File: config.mk
export PLATFORM = ihp-sg13g2
export DESIGN_NAME = fifo_dibit_reader
export DESIGN_NICKNAME = d
export VERILOG_FILES = /design/src/rtl/fifo_dibit_reader.sv
export SDC_FILE = /design/constraint.sdc
export NUM_CORES = 1
export LEC_CHECK = 0
export BUFFER_PORTS_ARGS = -buffer_cell sg13g2_buf_2
export CAP_MARGIN = 40
export CORE_AREA = 18 18 81 84
export CTS_CLUSTER_SIZE = 5
export DETAILED_ROUTE_END_ITERATION = 16
export DIE_AREA = 0 0 99 102
export HOLD_SLACK_MARGIN = 0.1
export MAX_ROUTING_LAYER = Metal4
export PLACE_DENSITY = 0.44
export SYNTH_ARGS = -nofsm -noshare
export SYNTH_HDL_FRONTEND = slang
export SYNTH_SLANG_ARGS = --single-unit
File: constraint.sdc
create_clock -name CLK -period 1 [get_ports CLK]
set_clock_uncertainty 0.05 [all_clocks]
set_input_delay 0 -clock CLK [delete_from_list [all_inputs] [get_ports CLK]]
set_output_delay 0 -clock CLK [all_outputs]
set_load 0.01 [all_outputs]
File: src/rtl/fifo_dibit_reader.sv
// fifo_dibit_reader: pops single bits from a FIFO and packs them into SYM_W-bit symbols
// Ports:
//   CLK      - clock, all state on rising edge
//   RST      - asynchronous active-low reset
//   fEmpty   - FIFO empty flag
//   fData    - FIFO registered read data, valid the cycle after an accepted read
//   fRdEn    - FIFO read enable (combinational)
//   symReady - downstream accepts the presented symbol
//   symValid - symOut holds a valid symbol
//   symOut   - assembled symbol, first-popped bit in the MSB
// Macro FIFO_DIBIT_READER_PREFETCH_EN: when defined, the next symbol is fetched
// while the current one waits in symOut; otherwise reads pause while a symbol is held.
module fifo_dibit_reader #(
    parameter int SYM_W = 2
) (
    input  logic             CLK,
    input  logic             RST,
    input  logic             fEmpty,
    input  logic             fData,
    output logic             fRdEn,
    input  logic             symReady,
    output logic             symValid,
    output logic [SYM_W-1:0] symOut
);
    localparam int CW = $clog2(SYM_W + 1);
    localparam logic [CW-1:0] FULL = CW'(SYM_W);
    localparam logic [CW-1:0] LAST = CW'(SYM_W - 1);

    logic             r_pend;
    logic [CW-1:0]    r_cnt;
    logic [SYM_W-1:0] r_sh;
    logic [SYM_W-1:0] r_sym;
    logic             r_vld;
    logic             w_gate;
    logic             w_free;
    logic             w_done;
    logic             w_held;
    logic [CW-1:0]    w_inflight;
    logic [SYM_W-1:0] w_new;

`ifdef FIFO_DIBIT_READER_PREFETCH_EN
    assign w_gate = 1'b1;
`else
    assign w_gate = !r_vld;
`endif

    // Captured bits plus the read still in flight must never exceed one symbol.
    assign w_inflight = r_cnt + CW'(r_pend);
    assign fRdEn      = RST && !fEmpty && (w_inflight < FULL) && w_gate;
    assign w_new      = {r_sh[SYM_W-2:0], fData};
    assign w_done     = r_pend && (r_cnt == LAST);
    assign w_held     = (r_cnt == FULL);
    assign w_free     = !r_vld || symReady;
    assign symValid   = r_vld;
    assign symOut     = r_sym;

    always_ff @(posedge CLK or negedge RST) begin
        if (!RST) begin
            r_pend <= 1'b0;
            r_cnt  <= '0;
            r_sh   <= '0;
            r_sym  <= '0;
            r_vld  <= 1'b0;
        end else begin
            r_pend <= fRdEn;
            if (r_pend)
                r_sh <= w_new;
            if (w_done && w_free) begin
                r_sym <= w_new;
                r_vld <= 1'b1;
                r_cnt <= '0;
            end else if (w_held && r_vld && symReady) begin
                // a completed symbol parked in r_sh moves out as the old one leaves
                r_sym <= r_sh;
                r_vld <= 1'b1;
                r_cnt <= '0;
            end else begin
                if (r_pend)
                    r_cnt <= r_cnt + CW'(1);
                if (r_vld && symReady)
                    r_vld <= 1'b0;
            end
        end
    end
endmodule

# [Word level (Yosys, flattened, before mapping)]
# Cells that the tools add are included.
[op_classes] n_addsub=2 order_cmp=1 eq_ne=2 muxes=8 n_reduce_logical=14
[op_table] operator="$mux W2" count=5
[op_table] operator="$logic_and A1 B1 Y1" count=8
[op_table] operator="$reduce_bool A3 Y1" count=2
[op_table] operator="$mux W1" count=3
[op_table] operator="$add A2 B1 Y2" count=1
[op_table] operator="$add A2 B1 Y2 const B" count=1
[op_table] operator="$eq A2 B1 Y1 const B" count=1
[op_table] operator="$eq A2 B2 Y1 const B" count=1
[op_table] operator="$logic_not A1 Y1" count=2
[op_table] operator="$lt A2 B2 Y1 const B" count=1
[op_table] operator="$reduce_bool A2 Y1" count=1
[op_table] operator="$logic_or A1 B1 Y1" count=1
[word_totals] reg_bits=8 inputBits=5 output_inout_bits=4 elab_cells=32

# [Longest topological paths before layout]
# Gate-level depths: netlist of run 1.
[depth] ltp_word=5 ltp_mapped=4 depth_no_buf=4

# [Worst setup path before layout of run 1]
# No wires, ideal clock.
[synth_timing] path_type="register to register" start="register r_vld (netlist: symValid)" end="register r_sym[1] (netlist: symOut[1])" setup_ps=122 arrival_time_ps=695 slack_ps=133 stages_incl_launch_ff=5 n_path_buf=0 path_cell_list="dfrbpq_1 -> nand3_1 -> nor2_2 -> mux2_1 -> mux2_1"
[synth_via] elab_chain_len=4
[synth_lines] item="start, declared" line_no="33" text="logic r_vld;"
[synth_lines] item="start signal, assigned" line_no="63" text="r_vld <= 1'b0;"
[synth_lines] item="start signal, assigned" line_no="70" text="r_vld <= 1'b1;"
[synth_lines] item="start signal, assigned" line_no="75" text="r_vld <= 1'b1;"
[synth_lines] item="$logic_not A1 Y1" line_no="53" text="assign w_free = !r_vld || symReady;"
[synth_lines] item="$logic_or A1 B1 Y1" line_no="53"
[synth_lines] item="$logic_and A1 B1 Y1" line_no="68" text="if (w_done && w_free) begin"
[synth_lines] item="$mux W2 or $reduce_bool A2 Y1 (tied branches)"
[synth_lines] item="end signal, assigned" line_no="69" text="r_sym <= w_new;"
[synth_lines] item="end signal, assigned" line_no="74" text="r_sym <= r_sh;"
[synth_lines] item="end, declared" line_no="32" text="logic [SYM_W-1:0] r_sym;"
# Several ways; a longest one is shown, not always the timed one.
# A chain may end at the register's enable or synchronous reset.

# [Final worst setup path of run 1]
[layout_timing] start="input symReady" end="register r_sym[1] (netlist: symOut[1])"
[layout_via] elab_chain_len=3
[layout_lines] item="start, declared" line_no="21" text="input logic symReady,"
[layout_lines] item="$logic_or A1 B1 Y1" line_no="53"
[layout_lines] item="$logic_and A1 B1 Y1" line_no="68"
[layout_lines] item="$mux W2 or $reduce_bool A2 Y1 (tied branches)"
# Several ways; a longest one is shown, not always the timed one.

==> results of run 1 <==
-- power by group --
group          internal [mW]  switching (mW)  total [mW]
combinational          0.184           0.136       0.320
clock                 0.0591          0.0612       0.121
sequential             0.637          0.0698       0.707
total                  0.880           0.267        1.15
-- registers in the layout, summed over array words and instances (netlist names) --
signal and cells:
r_cnt 2, r_pend 1, r_sh 2, symOut 2, symValid 1
-- worst max-delay path: cells and delay by family --
| family | cells | cell delay, ns |
|---|---|---|
| muxes | 2 | 0.28 |
| and+or+nand+nor | 2 | 0.23 |
| buffers and inverters | 2 | 0.44 |
-- cell usage in the layout, fill, tap and decap left out --
cell type and n:
nand3_1 1, buf_2 11, mux2_1 6, dlygate4sd3_1 4, nor2_2 1, a21o_1 1, inv_1 3, xnor2_1 1
o21ai_1 4, nor3_1 1, nand2b_1 1, nand2_1 2, nand2_2 1, and2_1 1, dfrbpq_1 8, nor2_1 1
buf_1 4, nor2b_1 1, nor4_1 2
-- final timing paths --
kind,from,endpoint,slack (ns)
setup / recovery,symReady,symOut[1]$_DFFE_PN0P_,0.04
hold / removal,r_sh[1]$_DFFE_PN0P_,r_sh[1]$_DFFE_PN0P_,0.27
setup reg to reg,symValid$_DFFE_PN0P_,symOut[1]$_DFFE_PN0P_,0.08
hold reg to reg,r_sh[1]$_DFFE_PN0P_,r_sh[1]$_DFFE_PN0P_,0.27
max in group asynchronous,RST,r_sh[1]$_DFFE_PN0P_,0.30
min in group asynchronous,RST,r_cnt[0]$_DFFE_PN0P_,0.58
-- layout make-up --
cell class,instances,area (µm²)
multi-input combinational,24,283
sequential,8,392
inverter,3,16.3
clock buffer,3,27.2
timing repair buffer,16,167
fill,291,3120
-- through the flow --
step | instances | hold WS [ns] | setup WS [ns]
after floorplan | 35 | -0.00449 | 0.133
after global placement | 47 | 0.0836 | 0.110
after detailed placement | 47 | 0.0849 | 0.0931
after CTS | 54 | 0.275 | 0.0455
after global routing | 54 | 0.295 | 0.00466
final | 54 | 0.270 | 0.0361
-- kinds of logic after synthesis --
kind of cell | count (synthesis) | synth area share, %
AND/OR/NAND/NOR | 12 | 16.0
flip-flops | 8 | 56.7
multiplexers | 6 | 15.7
AO/OA/AOI/OAI | 5 | 7.09
buffers and inverters | 3 | 2.36
XOR/XNOR | 1 | 2.10
-- per-layer routing --
layer	share of wire (%)	track usage, %	wire (µm)	vias to the layer above
Metal1	-	-	-	165
Metal2	48	3.95	565	120
Metal4	0	0	0	0
Metal3	52	3.72	606	0
Metal5	0	-	0	-
==> impl_metrics.yaml, run 1 <==
sta:
  fin_crit_ns: 0.964
  period_share_pct: 96.4
  drv_fanout: 0
  clock.fmax_mhz: 1040
  final-hold-violation-count: 0
  setup_violations: 0
  slew_headroom_pct: 91.3
  rsz0062_at_grt: "no"
  tightest_slew_ns: 0.219
  setup_tns_ns: 0
  slew_violations: 0
logic_synthesis:
  ys.flop_type: "dfrbpq_1"
  yosysMostFrequentCell: "dfrbpq_1"
  yosys-top-cells-count: "dfrbpq_1 (8), mux2_1 (6), o21ai_1 (4), inv_1 (3)"
  yosys.area.top_type: "dfrbpq_1"
  ys_top_cells_by_area: "dfrbpq_1 (57%), mux2_1 (16%), o21ai_1 (5.2%)"
  synth.top_cell.area_share_pct: 56.7
  synth_area_um2: 691
  yosys_warnings: 1
  syn_inst: 35
  avgSynthCellArea_um2: 19.8
  synth_cell_types: 16
  yosysSeqAreaShare_pct: 56.7
  yosys_register_bits: 8
  synth_nets: 40
global_routing:
  grt_pass1_vias: 329
  grt_pass1_wl_um: 1990
  grt_max_degree: 9
  grt_overflow: 0
  antenna_found_initial: 0
  track_usage_pct: 2.65
setup_path:
  slowest_stage: "dlygate4sd3_1"
  crit_top_cell: "mux2_1"
  arrival_ns: 0.94
  slowest_delay_ns: 0.34
  worstRegToRegCells: 4
  worst_setup_path_end_kind: "register"
  critical_path_required_ns: 0.98
  cp-start-kind: "input port"
  path_max_fanout: 5
  path_class: "in2reg"
  worstPathCellList: "dlygate4sd3_1 -> buf_2 -> nand3_1 -> nor2_2 -> mux2_1 -> mux2_1"
route:
  ant_nets: 0
  drt_iter0_markers: 22
  routedWlPerCell_um: 21.7
  via_per_inst: 5.28
  wl_um: 1170
  drc: 0
  firstDrtPassIters: 4
  vias: 285
die:
  fp.dieH_um: 102
  die_x_um: 99
  design.core.area_um2: 4010
  tapCellCount: 0
  io_pins: 9
  start_util_pct: 17.2
  die_area_um2: 10100
  rows: 17
pwr:
  p_leak_nw: 197
  ir_drop_mv: 5.00
  power.density_nw_per_um2: 1300
  p_total_mw: 1.15
worst_hold_path:
  hold_class: "reg2reg"
  hold_depth: 1
clock_tree:
  cts_tree: "built"
  cts.clk_slew.worst_paths_ns: 0.04
  cts_made_buffers: 3
  clock-sinks: 8
  insertion_delay_ns: 0.15
  cts-htree-levels: 1
  cts-resized-gates: 0
  root_buffer: "buf_2"
  cts_max_path_buffers: 2
  cts_hold_buf: 4
  cts_setup_buffers: 0
layout:
  drive_above_1_share_pct: 24.1
  area_delta_synth_final_pct: 28.1
  design_area_um2: 885
  diodes: 0
  nets: 61
  fin_util_pct: 22.1
outcome:
  status: "complete, no violations"
place:
  portBuffers: 8
  postPlaceCellArea_um2: 793
  finalWeightedCongestion: 0.589
  dp_hpwl_um: 938
run:
  cap_violations: 0
Note: power is estimated with default switching activity, not from simulation.
==> run 2: changes to the inputs <==
--- a/config.mk
+++ b/config.mk
@@ -15,3 +15,2 @@
 export MAX_ROUTING_LAYER = Metal4
-export PLACE_DENSITY = 0.44
 export SYNTH_ARGS = -nofsm -noshare
==> constraint.sdc (replaced) <==
create_clock -name CLK -period 1 [get_ports CLK]
set_clock_uncertainty 0.05 [all_clocks]
set_input_delay 0.2 -clock CLK [delete_from_list [all_inputs] [get_ports CLK]]
set_output_delay 0.2 -clock CLK [all_outputs]
set_load 0.01 [all_outputs]
==> run 2 against run 1 <==
Design area down 5.9%; non-clock buffer count down 4; sequential cell count unchanged; count of clock-buffer cells in the layout unchanged; critical path type is now reg2out; worst setup slack worse by 0.069 ns; sequential share of layout area up 3.0 points; highest routed layer unchanged; the run now ends with setup timing unresolved; largest cell class unchanged; critical path depth down 2; global-route usage up 0.086 points.
==> impl_metrics.yaml, run 2 (same netlist as run 1, synthesis figures left out) <==
run:
  cap_violations: 0
sta:
  rsz0062_at_grt: "yes"
  setup_slack_ns: -0.0327
  setup_tns_ns: -0.0327
  slew_headroom_pct: 90.2
  final-hold-violation-count: 0
  holdWs_ns: 0.128
  drv_fanout: 0
  tightest_slew_ns: 0.245
  slew_violations: 0
  fin_crit_ns: 1.03
  clock.fmax_mhz: 968
  setup_violations: 1
  period_share_pct: 103
outcome:
  violations: "setup timing"
  status: "finished, violations left"
global_routing:
  use_metal4_pct: 0
  grt_overflow: 0
  grt_max_degree: 9
  grt_pass1_wl_um: 2020
  track_usage_pct: 2.74
  grt_util_metal3_pct: 3.98
  grt_pass1_vias: 332
  grt-busiest-layer: "Metal3"
  antenna_found_initial: 0
  grt_use_metal2_pct: 3.90
place:
  portBuffers: 8
  post-place-cells: 47
  finalWeightedCongestion: 0.582
setup_path:
  r2r_setup_slack_ns: 0.09
  path_max_fanout: 3
  worstReg2RegStart: "symValid$_DFFE_PN0P_"
  path_class: "reg2out"
  worstRegToRegCells: 4
  cp-start-kind: "register"
  regToRegEndpoint: "symOut[0]$_DFFE_PN0P_"
  worst_setup_path_end_kind: "output pin"
  arrival_ns: 0.78
  critical_path_required_ns: 0.75
clock_tree:
  cts-htree-levels: 1
  cts.clk_slew.worst_paths_ns: 0.05
  cts_made_buffers: 3
  cts_max_path_buffers: 2
  clock-sinks: 8
  insertion_delay_ns: 0.15
  cts_hold_buf: 0
  cts-resized-gates: 1
  cts_setup_buffers: 0
  cts_tree: "built"
  root_buffer: "buf_2"
layout:
  final_common_cell: "buf_2"
  fin_util_pct: 20.8
  stdcell_count: 50
  mostFrequentLayoutCells: "buf_2 (11), dfrbpq_1 (7), mux2_1 (6)"
  nets: 57
  drive_above_1_share_pct: 30.0
  diodes: 0
  area_delta_synth_final_pct: 20.5
die:
  io_pins: 9
  tapCellCount: 0
  start_util_pct: 17.2
  fp.dieH_um: 102
  design.core.area_um2: 4010
  die_x_um: 99
  die_area_um2: 10100
  rows: 17
pwr:
  p_total_mw: 1.15
  p_leak_nw: 200
  ir_drop_mv: 4.01
  power.density_nw_per_um2: 1390
route:
  routedWlPerCell_um: 23.0
  ant_nets: 0
  firstDrtPassIters: 3
  drt_iter0_markers: 30
  wl_um: 1150
  drc: 0
  via_per_inst: 5.80
  vias: 290
worst_hold_path:
  hold_depth: 2
  min_from: "fEmpty"
  holdPathEnd: "r_pend$_DFF_PN0_"
  hold_class: "in2reg"
run 2: worst max path at each step:
stage	start	slack (ns)	endpoint
finish	r_pend$_DFF_PN0_	-0.03	fRdEn
floorplan	symValid$_DFFE_PN0P_	0.13	symOut[1]$_DFFE_PN0P_
global route	r_pend$_DFF_PN0_	-0.12	fRdEn
global placement	symReady	0.07	symOut[0]$_DFFE_PN0P_
detailed placement	symReady	0.06	symOut[0]$_DFFE_PN0P_
CTS	r_pend$_DFF_PN0_	-0.03	fRdEn
run 2: cell type report:
cell class              instances  area [µm²]
clock buffers                   3        27.2
fillers                       293        3180
inverters                       3        16.3
repair buffers                 12         102
multi-input cells              24         294
flip-flops and latches          8         394
run 2: through the flow:
stage | worst slack [ns] | cell area, µm²
2_1_floorplan | 0.133 | 691
3_3_place_gp | 0.0693 | 793
3_5_place_dp | 0.0633 | 793
4_1_cts | -0.0346 | 831
5_1_grt | -0.122 | 833
6_report | -0.0327 | 833
run 2: report_power, final:
group,total [mW],switching (mW),internal (mW)
sequential,0.710,0.0705,0.639
clock,0.124,0.0648,0.0592
combinational,0.321,0.142,0.178
total,1.15,0.278,0.876
run 2: per-layer routing:
metal | part of all wire (%) | routed length [µm] | vias to the layer above
Metal1 | - | - | 157
Metal2 | 44 | 512 | 133
Metal3 | 56 | 639 | 0
Metal4 | 0 | 0 | 0
Metal5 | 0 | 0 | -
run 2: worst max-delay path, stage by stage (launching register included):
cell      delay, ns
dfrbpq_2       0.19
nand2_2        0.08
xnor2_1        0.12
nor4_2         0.12
buf_2          0.12
==> run 3: changes to the inputs <==
SKIP_LAST_GASP = 1   (was default)
==> run 3 against run 2 <==
Routed wire length unchanged; utilization hardly changed; largest cell class unchanged; the run still ends with setup timing unresolved; combinational power is essentially flat; global-route usage stayed put; largest power group unchanged; register-to-register slack about the same; hold slack about the same; power down 0.20%; critical path depth did not move; die area stayed put.
==> impl_metrics.yaml, run 3 (same netlist as run 1, synthesis figures left out) <==
route:
  vias: 289
  drc: 0
  firstDrtPassIters: 3
  ant_nets: 0
  drt_iter0_markers: 30
  routedWlPerCell_um: 23.0
  via_per_inst: 5.78
  wl_um: 1150
global_routing:
  grt_use_metal2_pct: 3.90
  antenna_found_initial: 0
  grt_pass1_vias: 332
  grt-busiest-layer: "Metal3"
  grt_max_degree: 9
  grt_overflow: 0
  grt_util_metal3_pct: 3.98
  track_usage_pct: 2.74
  use_metal4_pct: 0
  grt_pass1_wl_um: 2020
clock_tree:
  insertion_delay_ns: 0.15
  cts.clk_slew.worst_paths_ns: 0.05
  cts_tree: "built"
  cts_made_buffers: 3
  cts_max_path_buffers: 2
  clock-sinks: 8
  root_buffer: "buf_2"
  cts-htree-levels: 1
layout:
  nets: 57
  area_delta_synth_final_pct: 20.2
  final_common_cell: "buf_2"
  diodes: 0
  fin_util_pct: 20.7
  drive_above_1_share_pct: 28.0
  mostFrequentLayoutCells: "buf_2 (11), dfrbpq_1 (8), mux2_1 (6)"
sta:
  period_share_pct: 104
  tightest_slew_ns: 0.245
  slew_headroom_pct: 90.2
  slew_violations: 0
  setup_slack_ns: -0.0381
  fin_crit_ns: 1.04
  drv_fanout: 0
  setup_violations: 1
  final-hold-violation-count: 0
  rsz0062_at_grt: "yes"
  clock.fmax_mhz: 963
die:
  io_pins: 9
  die_x_um: 99
  start_util_pct: 17.2
  rows: 17
  fp.dieH_um: 102
  die_area_um2: 10100
  design.core.area_um2: 4010
  tapCellCount: 0
pwr:
  ir_drop_mv: 4.01
  power.density_nw_per_um2: 1390
  p_leak_nw: 200
outcome:
  violations: "setup timing"
  status: "finished, violations left"
worst_hold_path:
  hold_depth: 2
  min_from: "fEmpty"
  holdPathEnd: "r_pend$_DFF_PN0_"
  hold_class: "in2reg"
setup_path:
  worstReg2RegStart: "symValid$_DFFE_PN0P_"
  worstRegToRegCells: 4
  worst_setup_path_end_kind: "output pin"
  path_class: "reg2out"
  regToRegEndpoint: "symOut[0]$_DFFE_PN0P_"
  cp-start-kind: "register"
  path_max_fanout: 3
  critical_path_required_ns: 0.75
  r2r_setup_slack_ns: 0.09
  arrival_ns: 0.79
place:
  finalWeightedCongestion: 0.582
  pre_cts_slack_ns: 0.0633
  portBuffers: 8
run:
  cap_violations: 0
[run 3: changes by cell type in the layout (fill, tap and decap cells not counted)]
cell | before | now
dfrbpq_1 | 7 | 8
dfrbpq_2 | 1 | 0
[run 3: repair_timing]
action                     4_1_cts  5_1_grt
pin swaps                        0        0
hold buffers                     0        0
setup buffers                    0        0
setup endpoints to repair        1        1
resized for setup                1        0
[run 3: how the worst max path moves through the flow]
stage / startpoint / cells past startpoint / to
after floorplan: symValid$_DFFE_PN0P_ / 4 / symOut[1]$_DFFE_PN0P_
after global placement: symReady / 5 / symOut[0]$_DFFE_PN0P_
after detailed placement: symReady / 5 / symOut[0]$_DFFE_PN0P_
after CTS: r_pend$_DFF_PN0_ / 4 / fRdEn
after global routing: r_pend$_DFF_PN0_ / 4 / fRdEn
final: r_pend$_DFF_PN0_ / 4 / fRdEn
[run 3: worst max-delay path, cell delays in order (launching register included)]
cell and delay, ns:
dfrbpq_1 0.20, nand2_2 0.08, xnor2_1 0.12, nor4_2 0.12, buf_2 0.12
[run 3: routing by layer]
| metal | up-vias | wire, µm |
|---|---|---|
| Metal5 | - | 0 |
| Metal4 | 0 | 0 |
| Metal3 | 0 | 639 |
| Metal2 | 132 | 511 |
| Metal1 | 157 | - |
[run 3: area by class of cell]
class,count,area (µm²)
fill,294,3180
sequential,8,392
multi-input combinational,24,294
timing repair buffer,12,102
clock buffer,3,27.2
inverter,3,16.3
[run 3: where the power goes]
group / internal, mW / switching [mW]
combinational: 0.178 / 0.142
sequential: 0.637 / 0.0706
clock: 0.0592 / 0.0648
total: 0.874 / 0.278
[run 3: stage by stage]
step | std cells | TNS (ns) | cell area, µm² | hold slack, ns | total power, mW
2_1_floorplan | 35 | 0 | 691 | 0.243 | 0.902
3_3_place_gp | 47 | 0 | 793 | 0.262 | 1.02
3_5_place_dp | 47 | 0 | 793 | 0.262 | 1.03
4_1_cts | 50 | -0.0346 | 831 | 0.121 | 1.16
5_1_grt | 50 | -0.136 | 831 | 0.108 | 1.24
6_report | 50 | -0.0381 | 831 | 0.127 | 1.15
